`src/rtl/alu_ctrl_pkg.sv`:
```
// Shared definitions for the ALU sharing controller: op codes, FSM states,
// flag layout and the op-class helpers that decide which raw ALU flags are
// allowed through to a requester.
package alu_ctrl_pkg;

  localparam int unsigned OP_W     = 4;
  localparam int unsigned FLAG_W   = 4;
  localparam int unsigned SETTLE_W = 3;

  typedef logic [OP_W-1:0] aluOp_t;

  localparam aluOp_t OP_AND  = 4'b0000;
  localparam aluOp_t OP_OR   = 4'b0001;
  localparam aluOp_t OP_XOR  = 4'b0010;
  localparam aluOp_t OP_NOT  = 4'b0011;
  localparam aluOp_t OP_ADD  = 4'b0100;
  localparam aluOp_t OP_ADC  = 4'b0101;
  localparam aluOp_t OP_ADDS = 4'b0110;
  localparam aluOp_t OP_SUBS = 4'b0111;
  localparam aluOp_t OP_SUB  = 4'b1000;
  localparam aluOp_t OP_SUBC = 4'b1001;
  localparam aluOp_t OP_SLL  = 4'b1010;
  localparam aluOp_t OP_SRL  = 4'b1011;
  localparam aluOp_t OP_SRA  = 4'b1100;
  localparam aluOp_t OP_ROL  = 4'b1101;
  localparam aluOp_t OP_ROR  = 4'b1110;
  localparam aluOp_t OP_CLZ  = 4'b1111;

  typedef enum logic [1:0] {
    IDLE = 2'd0,
    EXEC = 2'd1,
    RESP = 2'd2
  } ctrlState_t;

  localparam int unsigned FLAG_C = 3;
  localparam int unsigned FLAG_N = 2;
  localparam int unsigned FLAG_V = 1;
  localparam int unsigned FLAG_Z = 0;

  // Field order matches the FLAG_* bit indices.
  typedef struct packed {
    logic c;
    logic n;
    logic v;
    logic z;
  } aluFlags_t;

  // Ops whose carry-out is architecturally meaningful.
  function automatic logic op_sets_carry(aluOp_t op);
    return (op == OP_ADD) || (op == OP_ADC) || (op == OP_SUBC);
  endfunction

  // Ops whose N/V/Z are architecturally meaningful.
  function automatic logic op_sets_nvz(aluOp_t op);
    return (op == OP_ADDS) || (op == OP_SUBS);
  endfunction

endpackage

```
`src/rtl/alu_share_ctrl_if.sv`:
```
// Requester-side bundle of the ALU sharing controller: two request channels
// and two response channels (shared result/flags, per-port valid/ready).
//   master : requester view (drives req_*, rsp_ready)
//   slave  : controller view (drives req_ready, rsp_*)
interface alu_share_ctrl_if
  import alu_ctrl_pkg::*;
#(
  parameter int unsigned W = 32
);

  logic [1:0]        req_valid;
  logic [1:0]        req_ready;
  logic [OP_W-1:0]   req_op0;
  logic [OP_W-1:0]   req_op1;
  logic [W-1:0]      req_a0;
  logic [W-1:0]      req_b0;
  logic [W-1:0]      req_a1;
  logic [W-1:0]      req_b1;
  logic [1:0]        rsp_valid;
  logic [1:0]        rsp_ready;
  logic [W-1:0]      rsp_result;
  logic [FLAG_W-1:0] rsp_flags;

  modport master (
    output req_valid, req_op0, req_op1, req_a0, req_b0, req_a1, req_b1,
    output rsp_ready,
    input  req_ready, rsp_valid, rsp_result, rsp_flags
  );

  modport slave (
    input  req_valid, req_op0, req_op1, req_a0, req_b0, req_a1, req_b1,
    input  rsp_ready,
    output req_ready, rsp_valid, rsp_result, rsp_flags
  );

endinterface

```
`src/rtl/rr_arb2.sv`:
```
// Two-way round-robin grant, purely combinational.
//   reqValid : per-port request valid
//   last     : port that won the most recent completed transaction
//   grant_c  : one-hot grant (zero when nothing is requested)
module rr_arb2 (
  input  logic [1:0] reqValid,
  input  logic       last,
  output logic [1:0] grant_c
);

  // A lone requester always wins; on a tie the port that did not go last wins.
  always_comb begin
    grant_c = 2'b00;
    case (reqValid)
      2'b01:   grant_c = 2'b01;
      2'b10:   grant_c = 2'b10;
      2'b11:   grant_c = last ? 2'b01 : 2'b10;
      default: grant_c = 2'b00;
    endcase
  end

endmodule

```
`src/rtl/alu_share_ctrl.sv`:
```
// Shares one external combinational ALU between two requesters. A granted
// request is registered onto the ALU inputs, held for ALU_LAT cycles, and the
// result plus op-qualified flags are returned to the owning port.
//   clk, rst_n            : clock, async active-low reset
//   bus (slave)           : request/response channels of both ports
//   alu_op, alu_a, alu_b  : registered operation/operands to the ALU
//   alu_result, alu_c/n/v/z : ALU result and raw flags
module alu_share_ctrl
  import alu_ctrl_pkg::*;
#(
  parameter int unsigned ALU_LAT = 1,
  parameter int unsigned W       = 32
) (
  input  logic            clk,
  input  logic            rst_n,
  alu_share_ctrl_if.slave bus,
  output logic [OP_W-1:0] alu_op,
  output logic [W-1:0]    alu_a,
  output logic [W-1:0]    alu_b,
  input  logic [W-1:0]    alu_result,
  input  logic            alu_c,
  input  logic            alu_n,
  input  logic            alu_v,
  input  logic            alu_z
);

  // Settle counter is SETTLE_W bits wide, so only 1..7 is representable.
  if ((ALU_LAT < 1) || (ALU_LAT > 7)) begin : gLatRangeCheck
    $error("alu_share_ctrl: ALU_LAT=%0d outside 1..7", ALU_LAT);
  end

  ctrlState_t          stateQ, stateD;
  logic [SETTLE_W-1:0] settleQ, settleD;
  logic                ownerQ, ownerD;
  logic                lastQ, lastD;
  aluOp_t              aluOpQ, aluOpD;
  logic [W-1:0]        aluAQ, aluAD;
  logic [W-1:0]        aluBQ, aluBD;
  logic [1:0]          rspValidQ, rspValidD;
  logic [W-1:0]        rspResultQ, rspResultD;
  aluFlags_t           rspFlagsQ, rspFlagsD;

  logic [1:0]          grant_c;
  logic [1:0]          reqReady_c;
  aluFlags_t           qualFlags_c;

  rr_arb2 uArb (
    .reqValid (bus.req_valid),
    .last     (lastQ),
    .grant_c  (grant_c)
  );

  // Mask raw flags the current op does not define, so stale ALU flag
  // latches never reach a requester.
  always_comb begin
    qualFlags_c   = '0;
    qualFlags_c.c = op_sets_carry(aluOpQ) & alu_c;
    qualFlags_c.n = op_sets_nvz(aluOpQ) & alu_n;
    qualFlags_c.v = op_sets_nvz(aluOpQ) & alu_v;
    qualFlags_c.z = op_sets_nvz(aluOpQ) & alu_z;
  end

  // Next-state and next-output logic.
  always_comb begin
    stateD     = stateQ;
    settleD    = settleQ;
    ownerD     = ownerQ;
    lastD      = lastQ;
    aluOpD     = aluOpQ;
    aluAD      = aluAQ;
    aluBD      = aluBQ;
    rspValidD  = rspValidQ;
    rspResultD = rspResultQ;
    rspFlagsD  = rspFlagsQ;
    reqReady_c = 2'b00;

    case (stateQ)
      IDLE: begin
        // Gated by rst_n so req_ready reads 0 while reset is held.
        reqReady_c = rst_n ? grant_c : 2'b00;
        if (grant_c != 2'b00) begin
          ownerD  = grant_c[1];
          aluOpD  = grant_c[1] ? bus.req_op1 : bus.req_op0;
          aluAD   = grant_c[1] ? bus.req_a1  : bus.req_a0;
          aluBD   = grant_c[1] ? bus.req_b1  : bus.req_b0;
          settleD = SETTLE_W'(ALU_LAT);
          stateD  = EXEC;
        end
      end

      EXEC: begin
        settleD = settleQ - SETTLE_W'(1);
        if (settleQ == SETTLE_W'(1)) begin
          rspResultD = alu_result;
          rspFlagsD  = qualFlags_c;
          rspValidD  = ownerQ ? 2'b10 : 2'b01;
          stateD     = RESP;
        end
      end

      RESP: begin
        // Only the owner's rsp_ready completes the transaction.
        if (bus.rsp_ready[ownerQ]) begin
          rspValidD = 2'b00;
          // Recording the owner as last gives the other port priority next.
          lastD     = ownerQ;
          stateD    = IDLE;
        end
      end

      default: stateD = IDLE;
    endcase
  end

  // State and output registers.
  always_ff @(posedge clk or negedge rst_n) begin
    if (!rst_n) begin
      stateQ     <= IDLE;
      settleQ    <= '0;
      ownerQ     <= 1'b0;
      lastQ      <= 1'b1;
      aluOpQ     <= '0;
      aluAQ      <= '0;
      aluBQ      <= '0;
      rspValidQ  <= 2'b00;
      rspResultQ <= '0;
      rspFlagsQ  <= '0;
    end else begin
      stateQ     <= stateD;
      settleQ    <= settleD;
      ownerQ     <= ownerD;
      lastQ      <= lastD;
      aluOpQ     <= aluOpD;
      aluAQ      <= aluAD;
      aluBQ      <= aluBD;
      rspValidQ  <= rspValidD;
      rspResultQ <= rspResultD;
      rspFlagsQ  <= rspFlagsD;
    end
  end

  assign bus.req_ready  = reqReady_c;
  assign bus.rsp_valid  = rspValidQ;
  assign bus.rsp_result = rspResultQ;
  assign bus.rsp_flags  = rspFlagsQ;
  assign alu_op         = aluOpQ;
  assign alu_a          = aluAQ;
  assign alu_b          = aluBQ;

endmodule

```
`src/flat_wrapper.sv`:
```
// flat-port wrapper written by rule: the top's interface ports become plain ports
module alu_share_ctrl_flat import alu_ctrl_pkg::*;
#(
  parameter int unsigned ALU_LAT = 1,
  parameter int unsigned W       = 32
)
  (clk, rst_n, alu_op, alu_a, alu_b, alu_result, alu_c, alu_n, alu_v, alu_z, bus_req_valid, bus_req_op0, bus_req_op1, bus_req_a0, bus_req_b0, bus_req_a1, bus_req_b1, bus_rsp_ready, bus_req_ready, bus_rsp_valid, bus_rsp_result, bus_rsp_flags);
  alu_share_ctrl_if #(.W(W)) bus_i ();
  input  logic clk;
  input  logic rst_n;
  output logic [OP_W-1:0] alu_op;
  output logic [W-1:0] alu_a;
  output logic [W-1:0] alu_b;
  input  logic [W-1:0] alu_result;
  input  logic alu_c;
  input  logic alu_n;
  input  logic alu_v;
  input  logic alu_z;
  input wire logic [$bits(bus_i.req_valid)-1:0] bus_req_valid;
  input wire logic [$bits(bus_i.req_op0)-1:0] bus_req_op0;
  input wire logic [$bits(bus_i.req_op1)-1:0] bus_req_op1;
  input wire logic [$bits(bus_i.req_a0)-1:0] bus_req_a0;
  input wire logic [$bits(bus_i.req_b0)-1:0] bus_req_b0;
  input wire logic [$bits(bus_i.req_a1)-1:0] bus_req_a1;
  input wire logic [$bits(bus_i.req_b1)-1:0] bus_req_b1;
  input wire logic [$bits(bus_i.rsp_ready)-1:0] bus_rsp_ready;
  output wire logic [$bits(bus_i.req_ready)-1:0] bus_req_ready;
  output wire logic [$bits(bus_i.rsp_valid)-1:0] bus_rsp_valid;
  output wire logic [$bits(bus_i.rsp_result)-1:0] bus_rsp_result;
  output wire logic [$bits(bus_i.rsp_flags)-1:0] bus_rsp_flags;
  assign bus_i.req_valid = bus_req_valid;
  assign bus_i.req_op0 = bus_req_op0;
  assign bus_i.req_op1 = bus_req_op1;
  assign bus_i.req_a0 = bus_req_a0;
  assign bus_i.req_b0 = bus_req_b0;
  assign bus_i.req_a1 = bus_req_a1;
  assign bus_i.req_b1 = bus_req_b1;
  assign bus_i.rsp_ready = bus_rsp_ready;
  assign bus_req_ready = bus_i.req_ready;
  assign bus_rsp_valid = bus_i.rsp_valid;
  assign bus_rsp_result = bus_i.rsp_result;
  assign bus_rsp_flags = bus_i.rsp_flags;
  alu_share_ctrl #(.ALU_LAT(ALU_LAT), .W(W)) u_core (.clk(clk), .rst_n(rst_n), .bus(bus_i), .alu_op(alu_op), .alu_a(alu_a), .alu_b(alu_b), .alu_result(alu_result), .alu_c(alu_c), .alu_n(alu_n), .alu_v(alu_v), .alu_z(alu_z));
endmodule
```
`config.mk`:
```
export PLATFORM = ihp-sg13g2
export DESIGN_NAME = alu_share_ctrl_flat
export DESIGN_NICKNAME = d
export VERILOG_FILES = /design/src/rtl/alu_ctrl_pkg.sv /design/src/rtl/alu_share_ctrl_if.sv /design/src/rtl/rr_arb2.sv /design/src/rtl/alu_share_ctrl.sv /design/src/flat_wrapper.sv
export SDC_FILE = /design/constraint.sdc
export NUM_CORES = 1
export LEC_CHECK = 0
export ABC_AREA = 1
export BUFFER_PORTS_ARGS = -buffer_cell sg13g2_buf_2
export CAP_MARGIN = 20
export CORE_ASPECT_RATIO = 0.6
export CORE_UTILIZATION = 30
export CTS_CLUSTER_SIZE = 6
export DETAILED_ROUTE_END_ITERATION = 10
export PLACE_DENSITY = 0.59
export REMOVE_ABC_BUFFERS = 1
export SYNTH_ARGS = -nofsm -noshare
export SYNTH_HDL_FRONTEND = slang
export SYNTH_SLANG_ARGS = --single-unit
```
`constraint.sdc`:
```
create_clock -name clk -period 0.9 [get_ports clk]
set_clock_uncertainty 0.05 [all_clocks]
set_input_delay 0.09 -clock clk [delete_from_list [all_inputs] [get_ports clk]]
set_output_delay 0.09 -clock clk [all_outputs]
set_load 0.02 [all_outputs]
```
==> results_dict.tcl, run 1 <==
set metrics [dict create \
    ir_worst_vdd_uv 18800 \
    relSlewSlack_pct 91.0 \
    syn-instance-count 732 \
    fillers 1737 \
    design_area_um2 20800 \
    path_common_cell "buf_8" \
    via_per_inst 5.15 \
    hold_viol_final 0 \
    r2r_slack_ns -0.30 \
    seq_area_um2 5560 \
    utilization_pct 59.4 \
    seq_area_frac_synth_pct 51.4 \
    dr.first_iter.drc_count 333 \
    period_needed_ns 1.20 \
    hold_class "in -> async" \
    post-route-period-util_pct 133 \
    r2r-end "u_core.bus.rsp_result[26]$_DFFE_PN0P_" \
    die-width_um 280 \
    worst_path_max_delay_cell "dfrbpq_2" \
    yosysWarnings 1 \
    clk_latency_ns 0.38 \
    synth.distinct_cells 24 \
    place_congestion 0.572 \
    p_leak_uw 1.15 \
    synth_top_cell_area_share_pct 51.4 \
    status "finished, violations left" \
    firstDrtPassIters 5 \
    setup_viol 115 \
    synth.area.top_cells "dfrbpq_1 51%, nand2_1 13%, nand3_1 12%, inv_1 5.5%, nand2b_1 5.1%" \
    synth.cell_area_um2 10800 \
    grt_max_degree 17 \
    clk_path_buf_depth 3 \
    grt_setup_unrepaired "true" \
    yosysMostFrequentCell "nand2_1" \
    fin_ws_ns -0.297 \
    n_antenna_cell 0 \
    arrival_ns 1.37 \
    endpoint_kind "flip-flop" \
    cap_violations 0 \
    wl_per_cell_um 27.1 \
    htreeDepth 5 \
    synth_common_cells "187 x nand2_1, 140 x nand3_1, 113 x dfrbpq_1" \
    n_tap_cell 0 \
    grt_antenna_before_repair 0 \
    fmax_mhz 835 \
    hpwlAfterDp_um 25400 \
    crit_type "reg -> reg" \
    numCtsBuffers 49 \
    io_buffers 285 \
    io-pin-count 286 \
    area_growth_pct 93.3 \
    cp_cell_sequence "inv_4, buf_8, buf_8, buf_8, nand2_2, inv_2, nand2_2, buf_8, buf_16, buf_16, o21ai_1" \
    multi_input_area_um2 4000 \
    cp_max_fo 8 \
    grt_pass1_wl_um 53200 \
    fp-row-count 38 \
    grt_overflow_total 0 \
    cts.sinks 113 \
    vias 7118 \
    max_stage_delay_ns 0.19 \
    synth_ff_type "dfrbpq_1" \
    startpoint_type "flip-flop" \
    place_area_um2 14600 \
    grt_pass1_vias 7298 \
    cts_tree "built" \
    max_slew.worst_pin.slew_ns 0.226 \
    crit_required_ns 1.07 \
    crit_buf_inv 8 \
    nets 1546 \
    r2r.worst_path.cells 11 \
    violations "max-fanout violations, negative setup slack" \
    ant_nets 0 \
    maxSlewViolCount 0 \
    crit-reg2reg-launch "u_core.stateQ[1]$_DFFE_PN0P_" \
    start_util_pct 30.7 \
    die_area_um2 50800 \
    postSynthAreaPerCell_um2 14.7 \
    netlist.top_cell.by_area "dfrbpq_1" \
    power_density_nw_per_um2 1510 \
    root_buffer "buf_8" \
    design.core.area_um2 35000 \
    drt-total-wl_um 37400 \
    holdWs_ns 0.0345 \
    path_delay_family "buffers and inverters" \
    ys_ff_latch 113 \
    clkSlewWorstSetupHoldPaths_ns 0.02 \
    fp.dieH_um 182 \
    drv_fanout 1 \
    grt_util_all_layers_pct 9.19 \
    remaining_drc_errors 0 \
    drive_gt1_share_pct 37.1 \
]
logic make-up after synthesis:
| family | count (synthesis) | synth area share [%] |
|---|---|---|
| buffers and inverters | 160 | 12.4 |
| flip-flops | 113 | 51.4 |
| AND/OR/NAND/NOR | 417 | 32.6 |
| AO/OA/AOI/OAI | 42 | 3.54 |
layout make-up:
type	count	area share [%]
clock inverter	15	0.392
sequential	113	26.7
clock buffer	49	7.23
inverter	113	3.23
timing repair buffer	632	43.2
multi-input combinational	459	19.2
state kept, by name, indices dropped and copies added (netlist names), 2 cells and up:
name                   flops
u_core.alu_a              32
u_core.alu_b              32
u_core.bus.rsp_result     32
u_core.alu_op              4
u_core.bus.rsp_flags       4
u_core.settleQ             3
u_core.bus.rsp_valid       2
u_core.stateQ              2
report_power, final:
part	internal [uW]	total, uW	switching (uW)
combinational	6920	12600	5630
sequential	10300	11300	1010
clock	5310	7460	2150
total	22500	31300	8790
cells in the final DEF (no fill, tap or decap), types with 2 or more instances in the layout:
master,instances
nand2_1,169
dfrbpq_2,13
buf_4,7
nand2b_2,9
dlygate4sd3_1,177
o21ai_1,39
nor3_2,2
nor2_2,4
buf_1,56
nand3_1,140
buf_2,292
inv_2,5
buf_16,43
nor2_1,2
nand4_1,3
nand2_2,25
dfrbpq_1,100
nand2b_1,61
a21oi_1,2
buf_8,106
inv_1,120
routing by layer:
layer	GRT usage, %	vias to the layer above	routed length [um]
Metal3	14.8	163	15700
Metal2	22.7	3299	20800
Metal5	0	-	0
Metal1	-	3656	-
Metal4	0	0	933
how the worst max path moves through the flow:
stage | from | endpoint | slack [ns] | cells after the start
global placement | u_core.lastQ$_DFFE_PN1P_ | u_core.alu_b[9]$_DFFE_PN0P_ | -0.16 | 7
global route | u_core.stateQ[1]$_DFFE_PN0P_ | bus_req_ready[1] | -0.39 | 7
detailed placement | bus_req_valid[0] | u_core.alu_b[11]$_DFFE_PN0P_ | -0.30 | 10
CTS | u_core.stateQ[0]$_DFFE_PN0P_ | bus_req_ready[1] | -0.35 | 7
finish | u_core.stateQ[1]$_DFFE_PN0P_ | u_core.bus.rsp_result[26]$_DFFE_PN0P_ | -0.30 | 11
floorplan | u_core.lastQ$_DFFE_PN1P_ | bus_req_ready[1] | -0.89 | 4
through the flow:
stage	setup WS, ns	power (uW)	std cells	setup TNS (ns)
floorplan	-0.889	15100	685	-73.65
finish	-0.297	31300	1381	-21.72
detailed placement	-0.301	20300	1109	-11.40
global placement	-0.159	20200	1107	-9.71
global route	-0.388	32700	1381	-30.56
CTS	-0.349	29100	1371	-26.32
timing repair:
| action | 4_1_cts | 5_1_grt |
|---|---|---|
| hold buffers | 177 | 0 |
| pin swaps | 13 | 41 |
| setup endpoints to repair | 113 | 124 |
| resized for setup | 51 | 122 |
| setup buffers | 22 | 18 |
| endpoints found under the hold margin | 110 | 0 |
No activity file was read; power rests on OpenSTA's default activity.
==> inputs of run 2 (changes only) <==
--- a/config.mk
+++ b/config.mk
@@ -5,7 +5,6 @@
 export SDC_FILE = /design/constraint.sdc
 export NUM_CORES = 1
 export LEC_CHECK = 0
-export ABC_AREA = 1
 export BUFFER_PORTS_ARGS = -buffer_cell sg13g2_buf_2
 export CAP_MARGIN = 20
 export CORE_ASPECT_RATIO = 0.6
==> results_dict.tcl, run 2 <==
set metrics [dict create \
    synth_common_cells "113 x dfrbpq_1, 77 x o21ai_1, 74 x inv_1" \
    synth.area.top_cells "dfrbpq_1 51%, a221oi_1 9.3%, a22oi_1 7.0%, o21ai_1 6.4%, mux2_1 6.0%" \
    n_tap_cell 0 \
    die_area_um2 51400 \
    crit_path_start "u_core.stateQ[1]$_DFFE_PN0P_" \
    numCtsBuffers 49 \
    clk_latency_ns 0.37 \
    fp.dieH_um 183 \
    io-pin-count 286 \
    drive_gt1_share_pct 37.9 \
    drt-total-wl_um 39300 \
    holdPathStages 4 \
    crit-reg2reg-launch "u_core.stateQ[1]$_DFFE_PN0P_" \
    seqPwrFrac_pct 37.8 \
    cap_violations 0 \
    relSlewSlack_pct 90.7 \
    power_density_nw_per_um2 1440 \
    fillers 1801 \
    remaining_drc_errors 0 \
    fin_ws_ns -0.309 \
    vias 7151 \
    combPwrFrac_pct 36.7 \
    p_clk_share_pct 25.5 \
    arrival_ns 1.40 \
    root_buffer "buf_8" \
    min_from "bus_req_b1[23]" \
    hold_class "in -> reg" \
    ant_nets 0 \
    cts.sinks 113 \
    start_util_pct 30.9 \
    max_slew.worst_pin.slew_ns 0.234 \
    cts_tree "built" \
    htreeDepth 5 \
    setup_viol 113 \
    r2r.worst_path.cells 9 \
    ir_worst_vdd_uv 13800 \
    final_common_cell "buf_2" \
    clk_path_buf_depth 3 \
    synth.cell_area_um2 10900 \
    fp-row-count 38 \
    grt_overflow_total 0 \
    seq_area_um2 5540 \
    place_area_um2 15000 \
    tns_ns -23.12 \
    design.core.area_um2 35300 \
    cp_max_fo 8 \
    place_congestion 0.567 \
    wl_per_cell_um 31.2 \
    period_needed_ns 1.21 \
    hold_viol_final 0 \
    post-route-period-util_pct 134 \
    finalPower_uw 29300 \
    status "finished, violations left" \
    crit_required_ns 1.09 \
    maxSlewViolCount 0 \
    area_growth_pct 86.2 \
    intPower_uw 21200 \
    syn-instance-count 619 \
    seq_area_frac_synth_pct 50.8 \
    p_leak_uw 1.18 \
    grt_util_all_layers_pct 9.80 \
    ys_ff_latch 113 \
    io_buffers 285 \
    netlist.top_cell.by_area "dfrbpq_1" \
    multi_input_area_um2 4160 \
    most-common-layout-cells "310 x buf_2, 167 x dlygate4sd3_1, 111 x dfrbpq_1" \
    grt_setup_unrepaired "true" \
    die-width_um 281 \
    startpoint_type "flip-flop" \
    grt_antenna_before_repair 0 \
    synth.distinct_cells 27 \
    yosysWarnings 1 \
    grt_max_degree 17 \
    clkSlewWorstSetupHoldPaths_ns 0.02 \
    dr.first_iter.drc_count 531 \
    fmax_mhz 827 \
    violations "max-fanout violations, negative setup slack" \
    synth_ff_type "dfrbpq_1" \
    grt_pass1_wl_um 57500 \
    nets 1424 \
    endpoint_kind "flip-flop" \
    crit_type "reg -> reg" \
    synth_top_cell_area_share_pct 50.8 \
    drv_fanout 1 \
    hpwlAfterDp_um 27200 \
    design_area_um2 20300 \
    firstDrtPassIters 5 \
    p_switching_uw 8050 \
    n_antenna_cell 0 \
    switching_share_pct 27.5 \
    grt_pass1_vias 7644 \
    postSynthAreaPerCell_um2 17.6 \
    holdWs_ns 0.0148 \
    yosysMostFrequentCell "dfrbpq_1" \
    via_per_inst 5.68 \
]
-- run 2: cell count changes after synthesis, moves of 28 or more --
| cell | change |
|---|---|
| nand3_1 | -140 |
| nand2_1 | -185 |
| mux2_1 | +36 |
| buf_1 | +28 |
| and2_1 | +69 |
| nand2b_1 | -56 |
| o21ai_1 | +38 |
| inv_1 | -34 |
| a221oi_1 | +70 |
| a22oi_1 | +70 |
-- run 2: through the flow --
step / worst slack (ns) / instances / util (%)
CTS: -0.294 / 1251 / 56.7
finish: -0.309 / 1259 / 57.5
global placement: -0.164 / 1008 / 42.5
global route: -0.360 / 1259 / 57.5
detailed placement: -0.236 / 1010 / 42.5
floorplan: -1.21 / 548 / -
-- run 2: cell type report --
class	instances	share of cell area [%]
multi-input cells	359	20.5
inverters	76	2.05
flip-flops and latches	113	27.3
clock inverters	15	0.402
clock buffers	49	7.41
repair buffers	647	42.4
-- run 2: cells by family after synthesis --
family	after synthesis	share of synthesized area (%)
AO/OA/AOI/OAI	221	23.1
AND/OR/NAND/NOR	102	8.74
flip-flops	113	50.8
buffers and inverters	147	11.4
multiplexers	36	5.99
-- run 2: metal layers --
metal   GRT usage (%)  vias to the layer above  routed length [um]
Metal2           24.2                     3369               20900
Metal1              -                     3605                   -
Metal3           15.9                      170               17300
Metal5              0                        -                  18
Metal4         0.0766                        7                1050
-- run 2: repair_timing --
| item | 4_1_cts | 5_1_grt |
|---|---|---|
| hold endpoints to repair | 109 | 1 |
| endpoints found under the setup margin | 110 | 118 |
| hold buffers | 166 | 1 |
| pin swaps | 27 | 28 |
| resized for setup | 63 | 27 |
| setup buffers | 18 | 10 |
-- run 2: final timing paths --
check / slack, ns / to
setup reg to reg: -0.31 / u_core.alu_a[14]$_DFFE_PN0P_
min in group asynchronous: 0.02 / u_core.alu_b[21]$_DFFE_PN0P_
max in group asynchronous: 0.45 / u_core.bus.rsp_valid[1]$_DFFE_PN0P_
hold / removal: 0.01 / u_core.alu_b[23]$_DFFE_PN0P_
hold reg to reg: 0.24 / u_core.alu_a[20]$_DFFE_PN0P_
setup / recovery: -0.31 / u_core.alu_a[14]$_DFFE_PN0P_
-- run 2: critical path, stage by stage, from the launching register on --
cell      delay [ns]
dfrbpq_1        0.17
buf_2           0.08
buf_4           0.08
buf_8           0.07
or2_1           0.14
buf_2           0.10
buf_8           0.09
buf_8           0.08
a221oi_1        0.13
a22oi_1         0.09
-- run 2: power groups by stage --
stage          Sequential [uW]  Clock (uW)  Combinational (uW)
2_1_floorplan            12200           0                3050
3_5_place_dp             11100           0                8670
6_report                 11100        7470               10700
4_1_cts                  11100        7520               10200
3_3_place_gp             11100           0                8590
5_1_grt                  11300        7800               11500
==> inputs of run 3 (changes only) <==
--- a/config.mk
+++ b/config.mk
@@ -12,7 +12,6 @@
 export CTS_CLUSTER_SIZE = 6
 export DETAILED_ROUTE_END_ITERATION = 10
 export PLACE_DENSITY = 0.59
-export REMOVE_ABC_BUFFERS = 1
 export SYNTH_ARGS = -nofsm -noshare
 export SYNTH_HDL_FRONTEND = slang
 export SYNTH_SLANG_ARGS = --single-unit
==> results_dict.tcl, run 3 (synthesis results as in run 2) <==
set metrics [dict create \
    p_leak_uw 1.21 \
    r2r_slack_ns -0.21 \
    max_stage_delay_ns 0.19 \
    via_per_inst 5.62 \
    fillers 1816 \
    n_tap_cell 0 \
    setup_viol 111 \
    relSlewSlack_pct 89.2 \
    intPower_uw 20900 \
    fp.dieH_um 183 \
    grt_max_degree 17 \
    die-width_um 281 \
    hpwlAfterDp_um 27000 \
    post-route-period-util_pct 132 \
    min_from "bus_req_b1[26]" \
    r2r-end "u_core.bus.rsp_result[16]$_DFFE_PN0P_" \
    switching_share_pct 27.5 \
    numCtsBuffers 49 \
    ant_nets 0 \
    fin_ws_ns -0.284 \
    area_growth_pct 80.3 \
    drive_gt1_share_pct 38.0 \
    period_needed_ns 1.18 \
    clkSlewWorstSetupHoldPaths_ns 0.02 \
    path_delay_family "buffers and inverters" \
    crit-reg2reg-launch "u_core.stateQ[1]$_DFFE_PN0P_" \
    drv_fanout 1 \
    hold_viol_final 0 \
    p_clk_share_pct 25.9 \
    cts_tree "built" \
    remaining_drc_errors 0 \
    cp_max_fo 4 \
    max_slew.worst_pin.slew_ns 0.270 \
    seqPwrFrac_pct 38.3 \
    drt-total-wl_um 37100 \
    io-pin-count 286 \
    grt_overflow_total 0 \
    dr.first_iter.drc_count 398 \
    fmax_mhz 844 \
    grt_util_all_layers_pct 9.31 \
    start_util_pct 30.9 \
    grt_pass1_vias 7466 \
    power_density_nw_per_um2 1470 \
    n_antenna_cell 0 \
    crit_required_ns 0.76 \
    grt_pass1_wl_um 55300 \
    fp-row-count 38 \
    ir_worst_vdd_uv 16400 \
    status "finished, violations left" \
    violations "max-fanout violations, negative setup slack" \
    most-common-layout-cells "313 x buf_2, 159 x dlygate4sd3_1, 108 x dfrbpq_1" \
    grt_setup_unrepaired "true" \
    r2r.worst_path.cells 6 \
    dpl_worst_slack_ns -0.419 \
    syn-num-nets 797 \
    place_congestion 0.581 \
    maxSlewViolCount 0 \
    hold_class "in -> reg" \
    root_buffer "buf_8" \
    crit_buf_inv 3 \
    cts.sinks 113 \
    endpoint_kind "primary output" \
    vias 6935 \
    final_common_cell "buf_2" \
    io_buffers 285 \
    clk_latency_ns 0.36 \
    min_to "u_core.alu_b[26]$_DFFE_PN0P_" \
    design.core.area_um2 35300 \
    clk_path_buf_depth 3 \
    combPwrFrac_pct 35.8 \
    crit_type "reg -> out" \
    cap_violations 0 \
    die_area_um2 51400 \
    startpoint_type "flip-flop" \
    worst_path_max_delay_cell "dfrbpq_2" \
    nets 1399 \
    p_switching_uw 7930 \
    firstDrtPassIters 4 \
    grt_antenna_before_repair 0 \
    holdPathStages 4 \
    htreeDepth 5 \
    arrival_ns 1.04 \
    path_common_cell "buf_8" \
    cp_cell_sequence "buf_8, nor2_2, buf_2, and4_2, buf_8" \
    wl_per_cell_um 30.1 \
    tns_ns -16.85 \
]
[run 3: worst max-delay path by stage]
stage / endpoint / cells after the start / startpoint
finish: bus_req_ready[1] / 5 / u_core.stateQ[0]$_DFFE_PN0P_
global route: bus_req_ready[1] / 5 / u_core.stateQ[0]$_DFFE_PN0P_
CTS: bus_req_ready[1] / 5 / u_core.stateQ[1]$_DFFE_PN0P_
detailed placement: u_core.alu_b[21]$_DFFE_PN0P_ / 9 / bus_req_valid[1]
global placement: u_core.alu_b[8]$_DFFE_PN0P_ / 5 / u_core.lastQ$_DFFE_PN1P_
floorplan: u_core.bus.rsp_flags[0]$_DFFE_PN0P_ / 7 / u_core.stateQ[1]$_DFFE_PN0P_
[run 3: cell type report]
cell class	instances	area [um^2]	area share [%]
clock inverter	15	81.6	0.415
sequential	113	5540	28.2
multi-input combinational	359	4160	21.2
timing repair buffer	622	7960	40.5
clock buffer	49	1500	7.65
inverter	76	417	2.12
[run 3: power by group through the flow]
stage	Clock, uW	Combinational, uW	Sequential, uW
after detailed placement	0	8730	11000
after global routing	7850	11100	11200
after CTS	7540	10100	11000
final	7480	10300	11100
after floorplan	0	3770	12100
after global placement	0	8680	11000
[run 3: routing by layer]
metal,share of wire (%),vias to the layer above,GRT usage [%],routed length (um)
Metal4,2.3,6,0.136,848
Metal5,0.16,-,0.0332,59
Metal2,51,3225,21.6,18900
Metal3,47,153,16.1,17300
Metal1,-,3551,-,-
[run 3: repair_timing]
action | 4_1_cts | 5_1_grt
pin swaps | 18 | 22
hold buffers | 159 | 0
setup endpoints to repair | 110 | 117
gates resized for setup | 46 | 16
cloned | 0 | 0
setup buffers | 10 | 2
hold endpoints to repair | 109 | 0
[run 3: worst reg2reg max path: cells and delay by family, from the launching register on]
family	cells	stage delay [ns]
buf+inv	3	0.34
flops	1	0.18
simple gates	2	0.27
mux	1	0.16
[run 3: per-stage QoR]
stage	cell area, um^2	std cells	hold slack, ns	power [uW]	utilization [%]
after floorplan	11000	619	0.137	15900	-
after global placement	14900	995	0.217	19700	42.1
after detailed placement	14900	999	0.219	19800	42.2
after CTS	19500	1232	0.0000298	28700	55.4
after global routing	19700	1234	0.00677	30200	55.7
final	19700	1234	0.00714	28900	55.7
